==> config.mk <==
export PLATFORM = asap7
export DESIGN_NAME = input_buffer_flat
export DESIGN_NICKNAME = d
export VERILOG_FILES = /design/src/rtl/input_buffer_if.sv /design/src/rtl/input_buffer.sv /design/src/flat_wrapper.sv
export SDC_FILE = /design/constraint.sdc
export NUM_CORES = 1
export LEC_CHECK = 0
export BUFFER_PORTS_ARGS = -buffer_cell BUFx2_ASAP7_75t_R
export CAP_MARGIN = 20
export CORE_MARGIN = 1
export CORE_UTILIZATION = 60
export CORNER = BC
export DETAILED_ROUTE_END_ITERATION = 6
export PLACE_DENSITY = 0.83
export SLEW_MARGIN = 20
export SYNTH_ARGS = -nofsm -noshare
export SYNTH_HDL_FRONTEND = slang
export SYNTH_SLANG_ARGS = --single-unit
==> constraint.sdc <==
# times in ps, capacitances in fF
create_clock -name clk -period 503 [get_ports clk]
set_input_delay 50.3 -clock clk [delete_from_list [all_inputs] [get_ports clk]]
set_output_delay 50.3 -clock clk [all_outputs]
set_load 10 [all_outputs]
==> src/rtl/input_buffer_if.sv <==
// Flit push/pop bundle between the upstream output controller, the input
// buffer and the routing/crossbar stage.
interface input_buffer_if #(
  parameter int DATA_WIDTH = 32,
  parameter int DEPTH      = 4
);
  localparam int CNT_W = $clog2(DEPTH) + 1;

  logic                  write;
  logic [DATA_WIDTH-1:0] data_in;
  logic                  full;
  logic                  empty;
  logic                  read;
  logic [DATA_WIDTH-1:0] data_out;
  logic [CNT_W-1:0]      count;
  logic                  pkt_active;
  logic                  overflow;
  logic                  underflow;
  logic                  protocol_err;

  modport master (
    output write, data_in, read,
    input  full, empty, data_out, count, pkt_active,
           overflow, underflow, protocol_err
  );

  modport slave (
    input  write, data_in, read,
    output full, empty, data_out, count, pkt_active,
           overflow, underflow, protocol_err
  );
endinterface

==> src/rtl/input_buffer.sv <==
// Per-port first-word-fall-through flit FIFO with read-side packet framing
// tracking and sticky overflow/underflow/framing error flags.
module input_buffer #(
  parameter int DATA_WIDTH = 32,
  parameter int DEPTH      = 4
) (
  input logic           clk,
  input logic           rst_n,
  input_buffer_if.slave bus
);
  localparam int PTR_W = $clog2(DEPTH);
  localparam int CNT_W = PTR_W + 1;

  typedef enum logic {IDLE = 1'b0, IN_PKT = 1'b1} state_t;

  localparam logic [1:0] FT_SINGLE = 2'b00;
  localparam logic [1:0] FT_HEAD   = 2'b01;
  localparam logic [1:0] FT_BODY   = 2'b10;
  localparam logic [1:0] FT_TAIL   = 2'b11;

  logic [DATA_WIDTH-1:0] mem [DEPTH];
  logic [PTR_W-1:0]      wr_ptr;
  logic [PTR_W-1:0]      rd_ptr;
  logic [CNT_W-1:0]      cnt;
  state_t                state;
  logic                  ovf;
  logic                  udf;
  logic                  perr;

  logic                  full_i;
  logic                  empty_i;
  logic                  push;
  logic                  pop;
  logic [1:0]            pop_type;

  assign full_i   = (cnt == CNT_W'(DEPTH));
  assign empty_i  = (cnt == '0);
  // A full FIFO drops the write even when a pop happens in the same cycle.
  assign push     = bus.write && !full_i;
  assign pop      = bus.read && !empty_i;
  assign pop_type = mem[rd_ptr][DATA_WIDTH-1 -: 2];

  always_ff @(posedge clk) begin
    if (push) mem[wr_ptr] <= bus.data_in;
  end

  always_ff @(posedge clk or negedge rst_n) begin
    if (!rst_n) begin
      wr_ptr <= '0;
      rd_ptr <= '0;
      cnt    <= '0;
      ovf    <= 1'b0;
      udf    <= 1'b0;
    end else begin
      if (push) wr_ptr <= wr_ptr + 1'b1;
      if (pop)  rd_ptr <= rd_ptr + 1'b1;
      case ({push, pop})
        2'b10:   cnt <= cnt + 1'b1;
        2'b01:   cnt <= cnt - 1'b1;
        default: cnt <= cnt;
      endcase
      if (bus.write && full_i) ovf <= 1'b1;
      if (bus.read && empty_i) udf <= 1'b1;
    end
  end

  // Framing tracker advances only on accepted pops.
  always_ff @(posedge clk or negedge rst_n) begin
    if (!rst_n) begin
      state <= IDLE;
      perr  <= 1'b0;
    end else if (pop) begin
      case (state)
        IDLE: begin
          case (pop_type)
            FT_HEAD:   state <= IN_PKT;
            FT_SINGLE: state <= IDLE;
            default: begin
              state <= IDLE;
              perr  <= 1'b1;
            end
          endcase
        end
        IN_PKT: begin
          case (pop_type)
            FT_BODY: state <= IN_PKT;
            FT_TAIL: state <= IDLE;
            FT_HEAD: begin
              state <= IN_PKT;
              perr  <= 1'b1;
            end
            default: begin
              state <= IDLE;
              perr  <= 1'b1;
            end
          endcase
        end
        default: state <= IDLE;
      endcase
    end
  end

  assign bus.full         = full_i;
  assign bus.empty        = empty_i;
  assign bus.count        = cnt;
  assign bus.data_out     = empty_i ? '0 : mem[rd_ptr];
  assign bus.pkt_active   = (state == IN_PKT);
  assign bus.overflow     = ovf;
  assign bus.underflow    = udf;
  assign bus.protocol_err = perr;
endmodule

==> src/flat_wrapper.sv <==
// flat-port wrapper written by rule: the top's interface ports become plain ports
module input_buffer_flat 
#(
  parameter int DATA_WIDTH = 32,
  parameter int DEPTH      = 4
)
  (clk, rst_n, bus_write, bus_data_in, bus_read, bus_full, bus_empty, bus_data_out, bus_count, bus_pkt_active, bus_overflow, bus_underflow, bus_protocol_err);
  input_buffer_if #(.DATA_WIDTH(DATA_WIDTH), .DEPTH(DEPTH)) bus_i ();
  input logic clk;
  input logic rst_n;
  input wire logic [$bits(bus_i.write)-1:0] bus_write;
  input wire logic [$bits(bus_i.data_in)-1:0] bus_data_in;
  input wire logic [$bits(bus_i.read)-1:0] bus_read;
  output wire logic [$bits(bus_i.full)-1:0] bus_full;
  output wire logic [$bits(bus_i.empty)-1:0] bus_empty;
  output wire logic [$bits(bus_i.data_out)-1:0] bus_data_out;
  output wire logic [$bits(bus_i.count)-1:0] bus_count;
  output wire logic [$bits(bus_i.pkt_active)-1:0] bus_pkt_active;
  output wire logic [$bits(bus_i.overflow)-1:0] bus_overflow;
  output wire logic [$bits(bus_i.underflow)-1:0] bus_underflow;
  output wire logic [$bits(bus_i.protocol_err)-1:0] bus_protocol_err;
  assign bus_i.write = bus_write;
  assign bus_i.data_in = bus_data_in;
  assign bus_i.read = bus_read;
  assign bus_full = bus_i.full;
  assign bus_empty = bus_i.empty;
  assign bus_data_out = bus_i.data_out;
  assign bus_count = bus_i.count;
  assign bus_pkt_active = bus_i.pkt_active;
  assign bus_overflow = bus_i.overflow;
  assign bus_underflow = bus_i.underflow;
  assign bus_protocol_err = bus_i.protocol_err;
  input_buffer #(.DATA_WIDTH(DATA_WIDTH), .DEPTH(DEPTH)) u_core (.clk(clk), .rst_n(rst_n), .bus(bus_i));
endmodule
; ---- Yosys cells after proc, flatten, opt, wreduce, memory -nomap -nowiden
; Memory sizes are Yosys's and may differ from the RTL's.
; Index checks and enable logic that the tools add are counted.
[op_classes]
reduce_logical = 13
muxes = 10
n_addsub = 4
bitwise = 1
n_eq_ne = 8
[op_table]
columns = op, n
row1 = $mux W32, 1
row2 = $eq A2 B2 Y1 const B, 3
row3 = $mux W1, 6
row4 = $pmux W3 S2, 1
row5 = $reduce_or A2 Y1, 3
row6 = $add A2 B1 Y2 const B, 2
row7 = $eq A2 B1 Y1 const B, 2
row8 = $logic_and A1 B1 Y1, 4
row9 = $ne A2 B2 Y1 const B, 2
row10 = $pmux W1 S2, 2
row11 = $add A3 B1 Y3 const B, 1
row12 = $eq A3 B3 Y1 const B, 1
row13 = $logic_not A3 Y1, 1
row14 = $reduce_and A3 Y1, 1
row15 = $sub A3 B1 Y3 const B, 1
row16 = $logic_not A1 Y1, 2
row17 = $logic_not A2 Y1, 1
row18 = $reduce_bool A2 Y1, 1
row19 = $not A1 Y1, 1
[word_totals]
memories = 1
ff_bits = 11
elab_cells = 44
ram_bits = 128
[mem_list]
columns = memory, depth, word_bits, rd, rd_ports_with_merged_regs, wr, line
row1 = u_core.mem, 4, 32, 1, 0, 1, input_buffer.sv:21  ; logic [DATA_WIDTH-1:0] mem [DEPTH];

; ---- Logic depth before layout (Yosys ltp)
; Gate-level depths: netlist of run 1.
[logic_depth]
word_depth = 5
mapped_depth = 8
mapped_depth_nobuf = 5

; ---- Worst setup path after synthesis of run 1
; OpenSTA, ideal clock, no wires.
[synth_timing]
path_kind = register -> output
start = reg u_core.cnt[1] (netlist: u_core.bus.count[1])
end = out bus_data_out[31]
path_buffers = 0
t_required_ps = 452.7
arrival_ps = 170.5
slack_ps = 282.2
path_stages_with_launch = 4
cell_sequence = DFFASRHQNx1 > NAND3x1 > INVx1 > NOR2x1
[synth_via]
elab_chain_len = 2
[synth_rtl]
columns = item, line
row1 = from (decl), input_buffer.sv:24  ; logic [CNT_W-1:0] cnt;
row2 = from (signal assigned), input_buffer.sv:58  ; 2'b10: cnt <= cnt + 1'b1;
row3 = from (signal assigned), input_buffer.sv:59  ; 2'b01: cnt <= cnt - 1'b1;
row4 = from (signal assigned), input_buffer.sv:60  ; default: cnt <= cnt;
row5 = $logic_not A3 Y1, input_buffer.sv:37  ; assign empty_i = (cnt == '0);
row6 = named net bus_empty, flat_wrapper.sv:15  ; output wire logic [$bits(bus_i.empty)-1:0] bus_empty;
row7 = $mux W32, input_buffer.sv:106  ; assign bus.data_out = empty_i ? '0 : mem[rd_ptr];
row8 = to (decl), flat_wrapper.sv:16  ; output wire logic [$bits(bus_i.data_out)-1:0] bus_data_out;
; The timed path passes the listed nets, and every way through them passes these cells.

; ---- Worst setup path after layout of run 1
[layout_timing]
start = reg u_core.rd_ptr[0]
end = out bus_data_out[12]
[layout_via]
elab_chain_len = 2
[layout_rtl]
columns = item, line
row1 = from (decl), input_buffer.sv:23  ; logic [PTR_W-1:0] rd_ptr;
row2 = from (signal assigned), input_buffer.sv:56  ; if (pop) rd_ptr <= rd_ptr + 1'b1;
row3 = $mem_v2 Z4 W32, --
row4 = $mux W32, input_buffer.sv:106
; No other way between the ends.

==> results.md, run 1 <==
- Post-Route Skew: 4.632 ps
- Maximum number of pins on one net before global-route repair: 65
- Number of levels the H-tree was split into: 4
- Final #Nets: 819
- Instance area at placement: 98.43 µm²
- FFs w/ async S/R, synth: 0.07914
- Arrival time of data at the critical path endpoint: 344 ps
- Vias in the first global route: 5831
- Switching fraction of total power: 0.4007
- Global routing usage on M4: 0.04188
- Number of different library cells in the post-synthesis netlist: 25
- Dominant delay contributor by cell family on the critical path: flip-flops
- Number of violations reported at the end of detailed-routing iteration 0: 116
- Library cell with the largest summed area after synthesis: DFFHQNx1
- Max IR drop VDD: 0.006800 V
- Final Hold Violating Endpoints: 0
- TritonCTS buffer count: 17
- Count of state elements after synthesis: 139
- Net switching power figure: 1.210 mW
- Clock power frac: 0.141
- Main area contributors after synthesis: DFFHQNx1 (39%), NOR2x1 (11%), AO21x2 (11%)
- Total routing usage reported by global routing: 0.09507
- Number of pins with negative max-slew slack in the final report: 0
- Post-route ant nets: 0
- Cell with the most instances after synthesis: DFFHQNx1
- Routing layer with the top usage in global route: M3
- Sinks on Clock Net: 139
- Global Route M2 Usage: 0.1891
- Residual overflow from global routing: 0
- CP Launch Type: register
- CTS Root Buffer Type: BUFx4
- Horizontal die dimension: 14.68 µm
- Starting Density: 0.6146
- Setup violation total in the final timing report: 0
- Pre-Repair DR Iteration Count: 4
- Endpoint class of the critical path: primary output
- Post-synthesis cell count: 722
- Hold Path Class: input pin to asynchronous set/reset pin
- Area of the die: 215.5 µm²
- Critical Path Fanout Max: 64
- Type of the worst setup path: register to primary output
- Synthesis Warnings: 1
- Maximum buffer depth of the clock tree: 2
- Number of instances resized during post-cts repair: 0
- Synthesized area divided by synthesized cell count: 0.1336 µm²
- Routed via count: 6017
- Unrepaired setup endpoints after global routing: false
- DRC: 0
- Rel. slew slack: 0.08807
- Final standard cell area without fillers: 104.4 µm²
- Required time of the critical path: 453 ps
- Share of total power in combinational logic: 0.531
- Port bufs: 76
- Pwr/cell area: 28920 nW/µm²
- Total length of routed wires: 1613 µm
- Synth-to-layout area growth: 8.207%
- # rows: 46
- TritonCTS clock tree: done
- I/O pin cnt: 77
- First-pass GRT wire length: 2622 µm
- Filler Cell Count: 805
- Worst slew pin tran: 291.8 ps
- Die height: 14.68 µm
- Leakage: 61.40 nW
- Sequential Power Share: 0.328
- Buffers & Inverters on Critical Path: 2
- Average via count per standard cell: 6.776
- Routed length per placed instance: 1.816 µm
- Minimum clock period after layout: 394.4 ps
- Worst-Skew Late Latency: 62 ps
- Commonest register cell after synthesis: DFFHQNx1
- Antenna fix cells: 0
- Proportion of layout cells with a drive suffix above 1: 0.4183
- Biggest cell delay along the critical path: 101 ps
- Core outline area: 156.9 µm²
- Clock-pin slew reported for the worst setup and hold paths after clock tree synthesis: 11 ps
- Netlist area before placement: 96.46 µm²
- Peak Freq: 2.535 GHz
- Sequential area share after synthesis: 0.4302
- Cell Chain, Critical Path: BUFx6f > NAND2x1 > OA211x2 > OA21x2 > BUFx2
- Top-area cell type share of the netlist area: 0.3869
- Internal cell power: 1.809 mW
- Max_cap viols: 0
- Sum Neg Setup Slack: 0 ps
- M3 Track Usage GR: 0.2046
- Result of the run: completed
- Dpl hpwl: 984.4 µm
- Slowest-stage cell, CP: DFFASRHQNx1
- Core Util, Final: 0.6651
- Final worst path period share: 0.7841
- Commonest cells in the netlist: DFFHQNx1 (128), NOR2x1 (126), AO21x2 (107), INVx1 (76), NAND2x1 (71)
- Routability Congestion: 0.5360
[area by class of cell]
cell class / count / area, µm² / area share
Multi-Input combinational cell: 452 / 44.35 / 0.4249
Sequential cell: 139 / 41.49 / 0.3975
Timing Repair Buffer: 84 / 6.721 / 0.06439
Clock buffer: 24 / 4.491 / 0.04302
Inverter: 78 / 3.499 / 0.03352
Tap cell: 92 / 2.683 / 0.02570
Clock inverter: 8 / 0.6561 / 0.006286
Tie cell: 11 / 0.4811 / 0.004610
[placed cells by master (no fill, tap or decap), drive strengths merged, types with 6 or more instances in the layout]
| cell | n |
|---|---|
| OA21 | 30 |
| INV | 86 |
| TIEHI | 11 |
| OA211 | 64 |
| DFFASRHQN | 11 |
| NOR2 | 126 |
| NAND2 | 71 |
| XNOR2 | 6 |
| AND3 | 8 |
| DFFHQN | 128 |
| OAI21 | 6 |
| AO21 | 131 |
| BUF | 108 |
[tightest hold or removal path, stage by stage]
cell and delay, ps:
BUFx2 10, BUFx2 11, BUFx2 16
[path summary, 6_finish.rpt]
| check | start | endpoint | slack, ps | depth (start not counted) |
|---|---|---|---|---|
| worst max-delay path | u_core.rd_ptr[0] | bus_data_out[12] | 109 | 5 |
| worst min-delay path | rst_n | u_core.wr_ptr[0] | 4 | 3 |
| worst max register to register | u_core.bus.count[0] | u_core.mem[1][22] | 194 | 5 |
| worst min register to register | u_core.mem[1][31] | u_core.mem[1][31] | 35 | 1 |
| max in group asynchronous | rst_n | u_core.bus.count[0] | 460 | 4 |
| min in group clk | bus_data_in[1] | u_core.mem[3][1] | 5 | 2 |
[power by group through the flow]
stage	registers, mW	logic [mW]	clock network, mW
2_1_floorplan	0.974	1.47	0
3_3_place_gp	0.998	1.57	0
3_5_place_dp	1.00	1.59	0
4_1_cts	0.992	1.60	0.427
5_1_grt	1.00	1.66	0.441
6_report	0.991	1.60	0.424
[routing by layer]
layer,vias up,wire (µm)
M5,0,47
M6,0,0
M7,-,0
M2,3203,586
M4,61,148
M1,2468,-
M3,285,830
[registers in the layout (all words and copies together), names as in the netlist]
signal / count
u_core.bus.count: 3
u_core.bus.pkt_active: 1
u_core.bus.underflow: 1
u_core.mem: 128
u_core.wr_ptr: 2
u_core.bus.protocol_err: 1
u_core.bus.overflow: 1
u_core.rd_ptr: 2
[cells by family (layout without fill, tap and decap cells)]
family / count (synthesis) / after routing / share of synthesized area
AOI/OAI and AO/OA: 232 / 232 / 0.2536
and+or+nand+nor: 213 / 213 / 0.1945
DFF: 139 / 139 / 0.4302
buffers and inverters: 130 / 194 / 0.1096
xor gates and xnor gates: 7 / 7 / 0.01164
other: 1 / 11 / 0.0004534
[per-stage QoR]
stage          instances  setup slack (ps)  total power [mW]  hold WS (ps)
6_report             888             108.6             3.018         4.083
5_1_grt              888             110.5             3.105        0.4473
4_1_cts              886             131.8             3.016         2.994
3_5_place_dp         851             199.5             2.595         35.04
3_3_place_gp         851             200.1             2.571         35.08
2_1_floorplan        732             282.2             2.443         33.40
[what timing repair did]
item                                    4_1_cts  5_1_grt
hold buffers                                  3        0
setup buffers                                 0        0
endpoints found under the setup margin        0        0
hold endpoints to repair                     11        0
Power figures use the tool's default switching activity.
==> run 2, diff against run 1 <==
- CORE_UTILIZATION: 60 -> 59
- PLACE_DENSITY: 0.83 -> 0.81
- clock period: 503 -> 390 ps (I/O delays scaled with it)
==> results.md, run 2 (same netlist as run 1, synthesis figures left out) <==
- Hold Path Class: input pin to register (was input pin to asynchronous set/reset pin)
- I/O pin cnt: 77 (unchanged)
- Unrepaired setup endpoints after global routing: false (unchanged)
- Minimum clock period after layout: 336.4 ps
- Slowest-stage cell, CP: INVx1 (was DFFASRHQNx1)
- Proportion of layout cells with a drive suffix above 1: 0.4448 (was 0.4183)
- # rows: 47 (was 46)
- Most frequent cells in the layout: DFFHQNx1 (128), NOR2x1 (126), BUFx2 (118) (was DFFHQNx1 (128), NOR2x1 (126), AO21x2 (107))
- M2 WL: 604 µm (was 586 µm)
- Sequential Power Share: 0.320 (was 0.328)
- Routed via count: 6128 (was 6017)
- Arrival time of data at the critical path endpoint: 297 ps (was 344 ps)
- Starting Density: 0.5965 (was 0.6146)
- Total routing usage reported by global routing: 0.09413 (was 0.09507)
- Buffers & Inverters on Critical Path: 4 (was 2)
- Vias in the first global route: 6018 (was 5831)
- Internal cell power: 2.400 mW (was 1.809 mW)
- Dpl hpwl: 1057 µm (was 984.4 µm)
- Number of levels the H-tree was split into: 4 (unchanged)
- Residual overflow from global routing: 0 (unchanged)
- Number of violations reported at the end of detailed-routing iteration 0: 136 (was 116)
- Critical Path Fanout Max: 33 (was 64)
- Post-route ant nets: 0 (unchanged)
- Sinks on Clock Net: 139 (unchanged)
- Final Hold Violating Endpoints: 0 (unchanged)
- Required time of the critical path: 351 ps (was 453 ps)
- Routed length on M4: 125 µm (was 148 µm)
- Peak Freq: 2.972 GHz
- Net switching power figure: 1.542 mW (was 1.210 mW)
- Horizontal die dimension: 14.79 µm (was 14.68 µm)
- Largest register FFs: 128 (unchanged)
- Dominant delay contributor by cell family on the critical path: buffers and inverters (was flip-flops)
- Maximum buffer depth of the clock tree: 2 (unchanged)
- Antenna fix cells: 0 (unchanged)
- CTS Root Buffer Type: BUFx4 (unchanged)
- First-pass GRT wire length: 2660 µm (was 2622 µm)
- Switching fraction of total power: 0.3912 (was 0.4007)
- Final standard cell area without fillers: 107.8 µm² (was 104.4 µm²)
- Type of the worst setup path: register to primary output (unchanged)
- Post-Route Skew: 3.493 ps (was 4.632 ps)
- Biggest cell delay along the critical path: 46 ps (was 101 ps)
- Routability Congestion: 0.5404 (was 0.5360)
- Instance area at placement: 99.13 µm² (was 98.43 µm²)
- Leading cell type in the layout, fill and taps excluded: DFFHQNx1 (unchanged)
- Final worst path period share: 0.8627
- CP Launch Type: register (unchanged)
- Port bufs: 76 (unchanged)
- Core outline area: 161.7 µm² (was 156.9 µm²)
- Pwr/cell area: 36580 nW/µm² (was 28920 nW/µm²)
- Area of the die: 218.6 µm² (was 215.5 µm²)
- Share of total power in combinational logic: 0.523 (was 0.531)
- Pre-Repair DR Iteration Count: 4 (unchanged)
- Max_cap viols: 0 (unchanged)
- Die height: 14.79 µm (was 14.68 µm)
- Result of the run: completed (unchanged)
- Amount of wire on M3 after detailed routing: 809 µm (was 830 µm)
- Final #Nets: 857 (was 819)
- Dominant cell type by count on the critical path: BUFx3
- Worst-Skew Late Latency: 60 ps (was 62 ps)
- Total length of routed wires: 1597 µm (was 1613 µm)
- Sum Neg Setup Slack: 0 ps (unchanged)
- Post-CTS Setup Inserts: 0 (unchanged)
- Clock power frac: 0.157 (was 0.141)
- Routed length per placed instance: 1.721 µm (was 1.816 µm)
- Maximum number of pins on one net before global-route repair: 69 (was 65)
- Average via count per standard cell: 6.603 (was 6.776)
- TritonCTS buffer count: 17 (unchanged)
- Synth-to-layout area growth: 11.74% (was 8.207%)
- DRC: 0 (unchanged)
- Clock-pin slew reported for the worst setup and hold paths after clock tree synthesis: 12 ps (was 11 ps)
- TritonCTS clock tree: done (unchanged)
- Cell Chain, Critical Path: BUFx3 > INVx1 > BUFx3 > OA211x2 > OA21x2 > BUFx2 (was BUFx6f > NAND2x1 > OA211x2 > OA21x2 > BUFx2)
- Rel. slew slack: 0.4385 (was 0.08807)
- Number of pins with negative max-slew slack in the final report: 0 (unchanged)
- Worst slew pin tran: 179.7 ps (was 291.8 ps)
- Setup violation total in the final timing report: 0 (unchanged)
- Largest Register: u_core.mem (unchanged)
- Hold_ws: 6.366 ps (was 4.083 ps)
- Leakage: 63.72 nW (was 61.40 nW)
- Endpoint class of the critical path: primary output (unchanged)
- Max IR drop VDD: 0.008202 V (was 0.006800 V)
## run 2: metal layers
metal	vias to the layer above	GRT usage	share of wire
M2	3261	0.1997	0.38
M5	0	0.03267	0.036
M3	264	0.1960	0.51
M1	2544	-	-
M4	59	0.02990	0.078
M6	0	0	0
M7	-	0	0
## run 2: worst reg2reg max path: cells and delay by family (launching register included)
family	cells	stage delay, ps
buf+inv	2	70
compound gates	2	50
flops	1	67
simple gates	2	95
## run 2: path summary, 6_finish.rpt
check / startpoint / endpoint / slack, ps / cells after the start
worst max-delay path: u_core.rd_ptr[1] / bus_data_out[3] / 54 / 6
worst min-delay path: bus_data_in[25] / u_core.mem[1][25] / 6 / 3
worst min register to register: u_core.mem[0][30] / u_core.mem[0][30] / 35 / 1
min in group asynchronous: rst_n / u_core.bus.overflow / 13 / 4
worst max register to register: u_core.bus.count[0] / u_core.mem[2][4] / 104 / 6
max in group asynchronous: rst_n / u_core.wr_ptr[0] / 361 / 4
## run 2: power groups by stage
| stage | combinational [mW] | sequential, mW | clock [mW] |
|---|---|---|---|
| final | 2.06 | 1.26 | 0.619 |
| after global routing | 2.14 | 1.28 | 0.640 |
| after CTS | 2.07 | 1.26 | 0.624 |
| after detailed placement | 2.05 | 1.28 | 0 |
| after global placement | 2.03 | 1.27 | 0 |
| after floorplan | 1.90 | 1.26 | 0 |
## run 2: through the flow
step	worst slack (ps)	power, mW	utilization	cells
2_1_floorplan	178.9	3.151	-	732
3_3_place_gp	122.4	3.301	0.6130	859
3_5_place_dp	118.5	3.329	0.6130	859
4_1_cts	53.63	3.952	0.6665	928
5_1_grt	39.18	4.060	0.6665	928
6_report	53.55	3.943	0.6665	928
## run 2: layout make-up
class | instances | area, µm²
flip-flops and latches | 139 | 41.49
clock inverters | 1 | 0.07290
multi-input cells | 452 | 44.35
clock buffers | 31 | 5.890
fillers | 772 | 53.93
repair buffers | 122 | 9.258
tie cells | 11 | 0.4811
well taps | 94 | 2.741
inverters | 78 | 3.499
## run 2: timing repair
item	CTS	global route
hold buffers	37	0
endpoints found under the hold margin	141	0
gates resized for setup	0	0
==> run 3, diff against run 2 <==
- CORE_ASPECT_RATIO: not set -> 1.5
- CTS_CLUSTER_SIZE: not set -> 16
==> results.md, run 3 (same netlist as run 1, synthesis figures left out) <==
- Result of the run: completed (unchanged)
- Largest register FFs: 128 (unchanged)
- Final Hold Violating Endpoints: 0 (unchanged)
- Worst-Skew Late Latency: 62 ps (was 60 ps)
- Synth-to-layout area growth: 11.93% (was 11.74%)
- Dpl hpwl: 1074 µm (was 1057 µm)
- Minimum clock period after layout: 334.3 ps (was 336.4 ps)
- Critical Path Fanout Max: 52 (was 33)
- Rel. slew slack: 0.6239 (was 0.4385)
- Clock power frac: 0.146 (was 0.157)
- Average via count per standard cell: 6.475 (was 6.603)
- Maximum buffer depth of the clock tree: 2 (unchanged)
- Sum Neg Setup Slack: 0 ps (unchanged)
- Maximum number of pins on one net before global-route repair: 53 (was 69)
- Max IR drop VDD: 0.01394 V (was 0.008202 V)
- CTS Root Buffer Type: BUFx4 (unchanged)
- Biggest cell delay along the critical path: 84 ps (was 46 ps)
- Horizontal die dimension: 12.44 µm (was 14.79 µm)
- Slowest-stage cell, CP: DFFASRHQNx1 (was INVx1)
- Routed via count: 6138 (was 6128)
- Post-CTS Setup Inserts: 0 (unchanged)
- Core Util, Final: 0.6766 (was 0.6665)
- Final #Nets: 858 (was 857)
- Final standard cell area without fillers: 108.0 µm² (was 107.8 µm²)
- Sequential Power Share: 0.328 (was 0.320)
- Starting Density: 0.6045 (was 0.5965)
- Largest Register: u_core.mem (unchanged)
- Max_cap viols: 0 (unchanged)
- Final worst path period share: 0.8571 (was 0.8627)
- Slack of the worst reg-to-reg path: 118 ps (was 104 ps)
- Setup violation total in the final timing report: 0 (unchanged)
- Filler Cell Count: 850 (was 772)
- Place WS: 127.9 ps (was 118.5 ps)
- Startpoint of the tightest hold check path: bus_data_in[26] (was bus_data_in[25])
- Worst-case reg-to-reg path depth: 6 (unchanged)
- Worst slew pin tran: 120.3 ps (was 179.7 ps)
- Post-route ant nets: 0 (unchanged)
- Unrepaired setup endpoints after global routing: false (unchanged)
- Routability Congestion: 0.5283 (was 0.5404)
- Switching fraction of total power: 0.4007 (was 0.3912)
- Arrival time of data at the critical path endpoint: 295 ps (was 297 ps)
- End of the worst register-to-register path: u_core.mem[3][21] (was u_core.mem[2][4])
- Residual overflow from global routing: 0 (unchanged)
- Pwr/cell area: 35920 nW/µm² (was 36580 nW/µm²)
- Instance area at placement: 99.92 µm² (was 99.13 µm²)
- TritonCTS buffer count: 17 (unchanged)
- Port bufs: 76 (unchanged)
- TritonCTS clock tree: done (unchanged)
- # rows: 57 (was 47)
- Area of the die: 219.7 µm² (was 218.6 µm²)
- Share of total power in combinational logic: 0.526 (was 0.523)
- Cell Chain, Critical Path: BUFx6f > NAND2x1 > OA211x2 > OA21x2 > BUFx2 (was BUFx3 > INVx1 > BUFx3 > OA211x2 > OA21x2 > BUFx2)
- Endpoint class of the critical path: primary output (unchanged)
- Post-Route Skew: 4.466 ps (was 3.493 ps)
- Type of the worst setup path: register to primary output (unchanged)
- Most frequent cells in the layout: DFFHQNx1 (128), NOR2x1 (126), BUFx2 (114) (was DFFHQNx1 (128), NOR2x1 (126), BUFx2 (118))
- Antenna fix cells: 0 (unchanged)
- Number of levels the H-tree was split into: 4 (unchanged)
- I/O pin cnt: 77 (unchanged)
- Proportion of layout cells with a drive suffix above 1: 0.4448 (unchanged)
- Worst hold path depth: 3 (unchanged)
- Core outline area: 159.6 µm² (was 161.7 µm²)
- Overall power after layout: 3.878 mW (was 3.943 mW)
- Worst-case hold path end point: u_core.mem[1][26] (was u_core.mem[1][25])
- Peak Freq: 2.992 GHz (was 2.972 GHz)
- Leakage: 63.31 nW (was 63.72 nW)
- DRC: 0 (unchanged)
- Required time of the critical path: 351 ps (about the same)
- Clock-pin slew reported for the worst setup and hold paths after clock tree synthesis: 12 ps (about the same)
- Sinks on Clock Net: 139 (unchanged)
- Die height: 17.66 µm (was 14.79 µm)
- Hold Path Class: input pin to register (unchanged)
- Crit path setup slack, layout: 55.74 ps (was 53.55 ps)
- CP Launch Type: register (unchanged)
- Number of pins with negative max-slew slack in the final report: 0 (unchanged)
- Routed length per placed instance: 1.673 µm (was 1.721 µm)
- Internal cell power: 2.324 mW (was 2.400 mW)
- Vias in the first global route: 5938 (was 6018)
- Net switching power figure: 1.554 mW (was 1.542 mW)
- Leading cell type in the layout, fill and taps excluded: DFFHQNx1 (unchanged)
- Pre-Repair DR Iteration Count: 3 (was 4)
- Beginning of the worst register-to-register path: u_core.bus.count[0] (unchanged)
- Number of violations reported at the end of detailed-routing iteration 0: 122 (was 136)
- Total length of routed wires: 1586 µm (was 1597 µm)
- First-pass GRT wire length: 2637 µm (was 2660 µm)
- Total routing usage reported by global routing: 0.09194 (was 0.09413)
## run 3: cell type report
class / count / area [µm²] / share of cell area
Multi-Input combinational cell: 452 / 44.35 / 0.4108
Inverter: 78 / 3.499 / 0.03241
Timing Repair Buffer: 123 / 9.462 / 0.08764
Tie cell: 11 / 0.4811 / 0.004456
Clock inverter: 9 / 0.6853 / 0.006347
Sequential cell: 139 / 41.49 / 0.3843
Tap cell: 114 / 3.324 / 0.03079
Clock buffer: 22 / 4.666 / 0.04321
## run 3: what timing repair did
action	4_1_cts	5_1_grt
endpoints found under the hold margin	141	0
hold buffers	37	0
resized for setup	0	0
## run 3: worst max-delay path by stage
stage / depth (start not counted) / endpoint / start
finish: 5 / bus_data_out[20] / u_core.rd_ptr[0]
global route: 4 / bus_data_out[26] / u_core.bus.count[0]
CTS: 4 / bus_data_out[26] / u_core.bus.count[0]
detailed placement: 6 / u_core.mem[0][29] / u_core.bus.count[0]
global placement: 6 / u_core.mem[0][28] / u_core.bus.count[0]
floorplan: 6 / u_core.mem[1][17] / u_core.bus.count[1]
## run 3: per-stage QoR
stage	hold slack, ps	cells
after floorplan	22.10	732
after global placement	34.80	880
after detailed placement	35.16	880
final	5.764	948
after global routing	3.759	948
after CTS	3.521	948
## run 3: metal layers
layer	wire [µm]	share of wire	global-route usage
M2	576	0.36	0.1883
M6	0	0	0
M3	832	0.52	0.1991
M4	123	0.078	0.02994
M5	54	0.034	0.02932
M7	0	0	0
## run 3: power by group through the flow
stage                     Sequential, mW  Combinational, mW  Clock, mW
after floorplan                     1.26               1.90          0
after global placement              1.28               2.01          0
after detailed placement            1.29               2.03          0
after global routing                1.29               2.12      0.587
final                               1.27               2.04      0.567
after CTS                           1.27               2.05      0.571
## run 3: worst max-delay path: cells and delay by family, from the launching register on
| family | cells | cell delay [ps] |
|---|---|---|
| flip-flops | 1 | 84 |
| buffers and inverters | 2 | 66 |
| AO/OA/AOI/OAI | 2 | 38 |
| AND/OR/NAND/NOR | 1 | 22 |
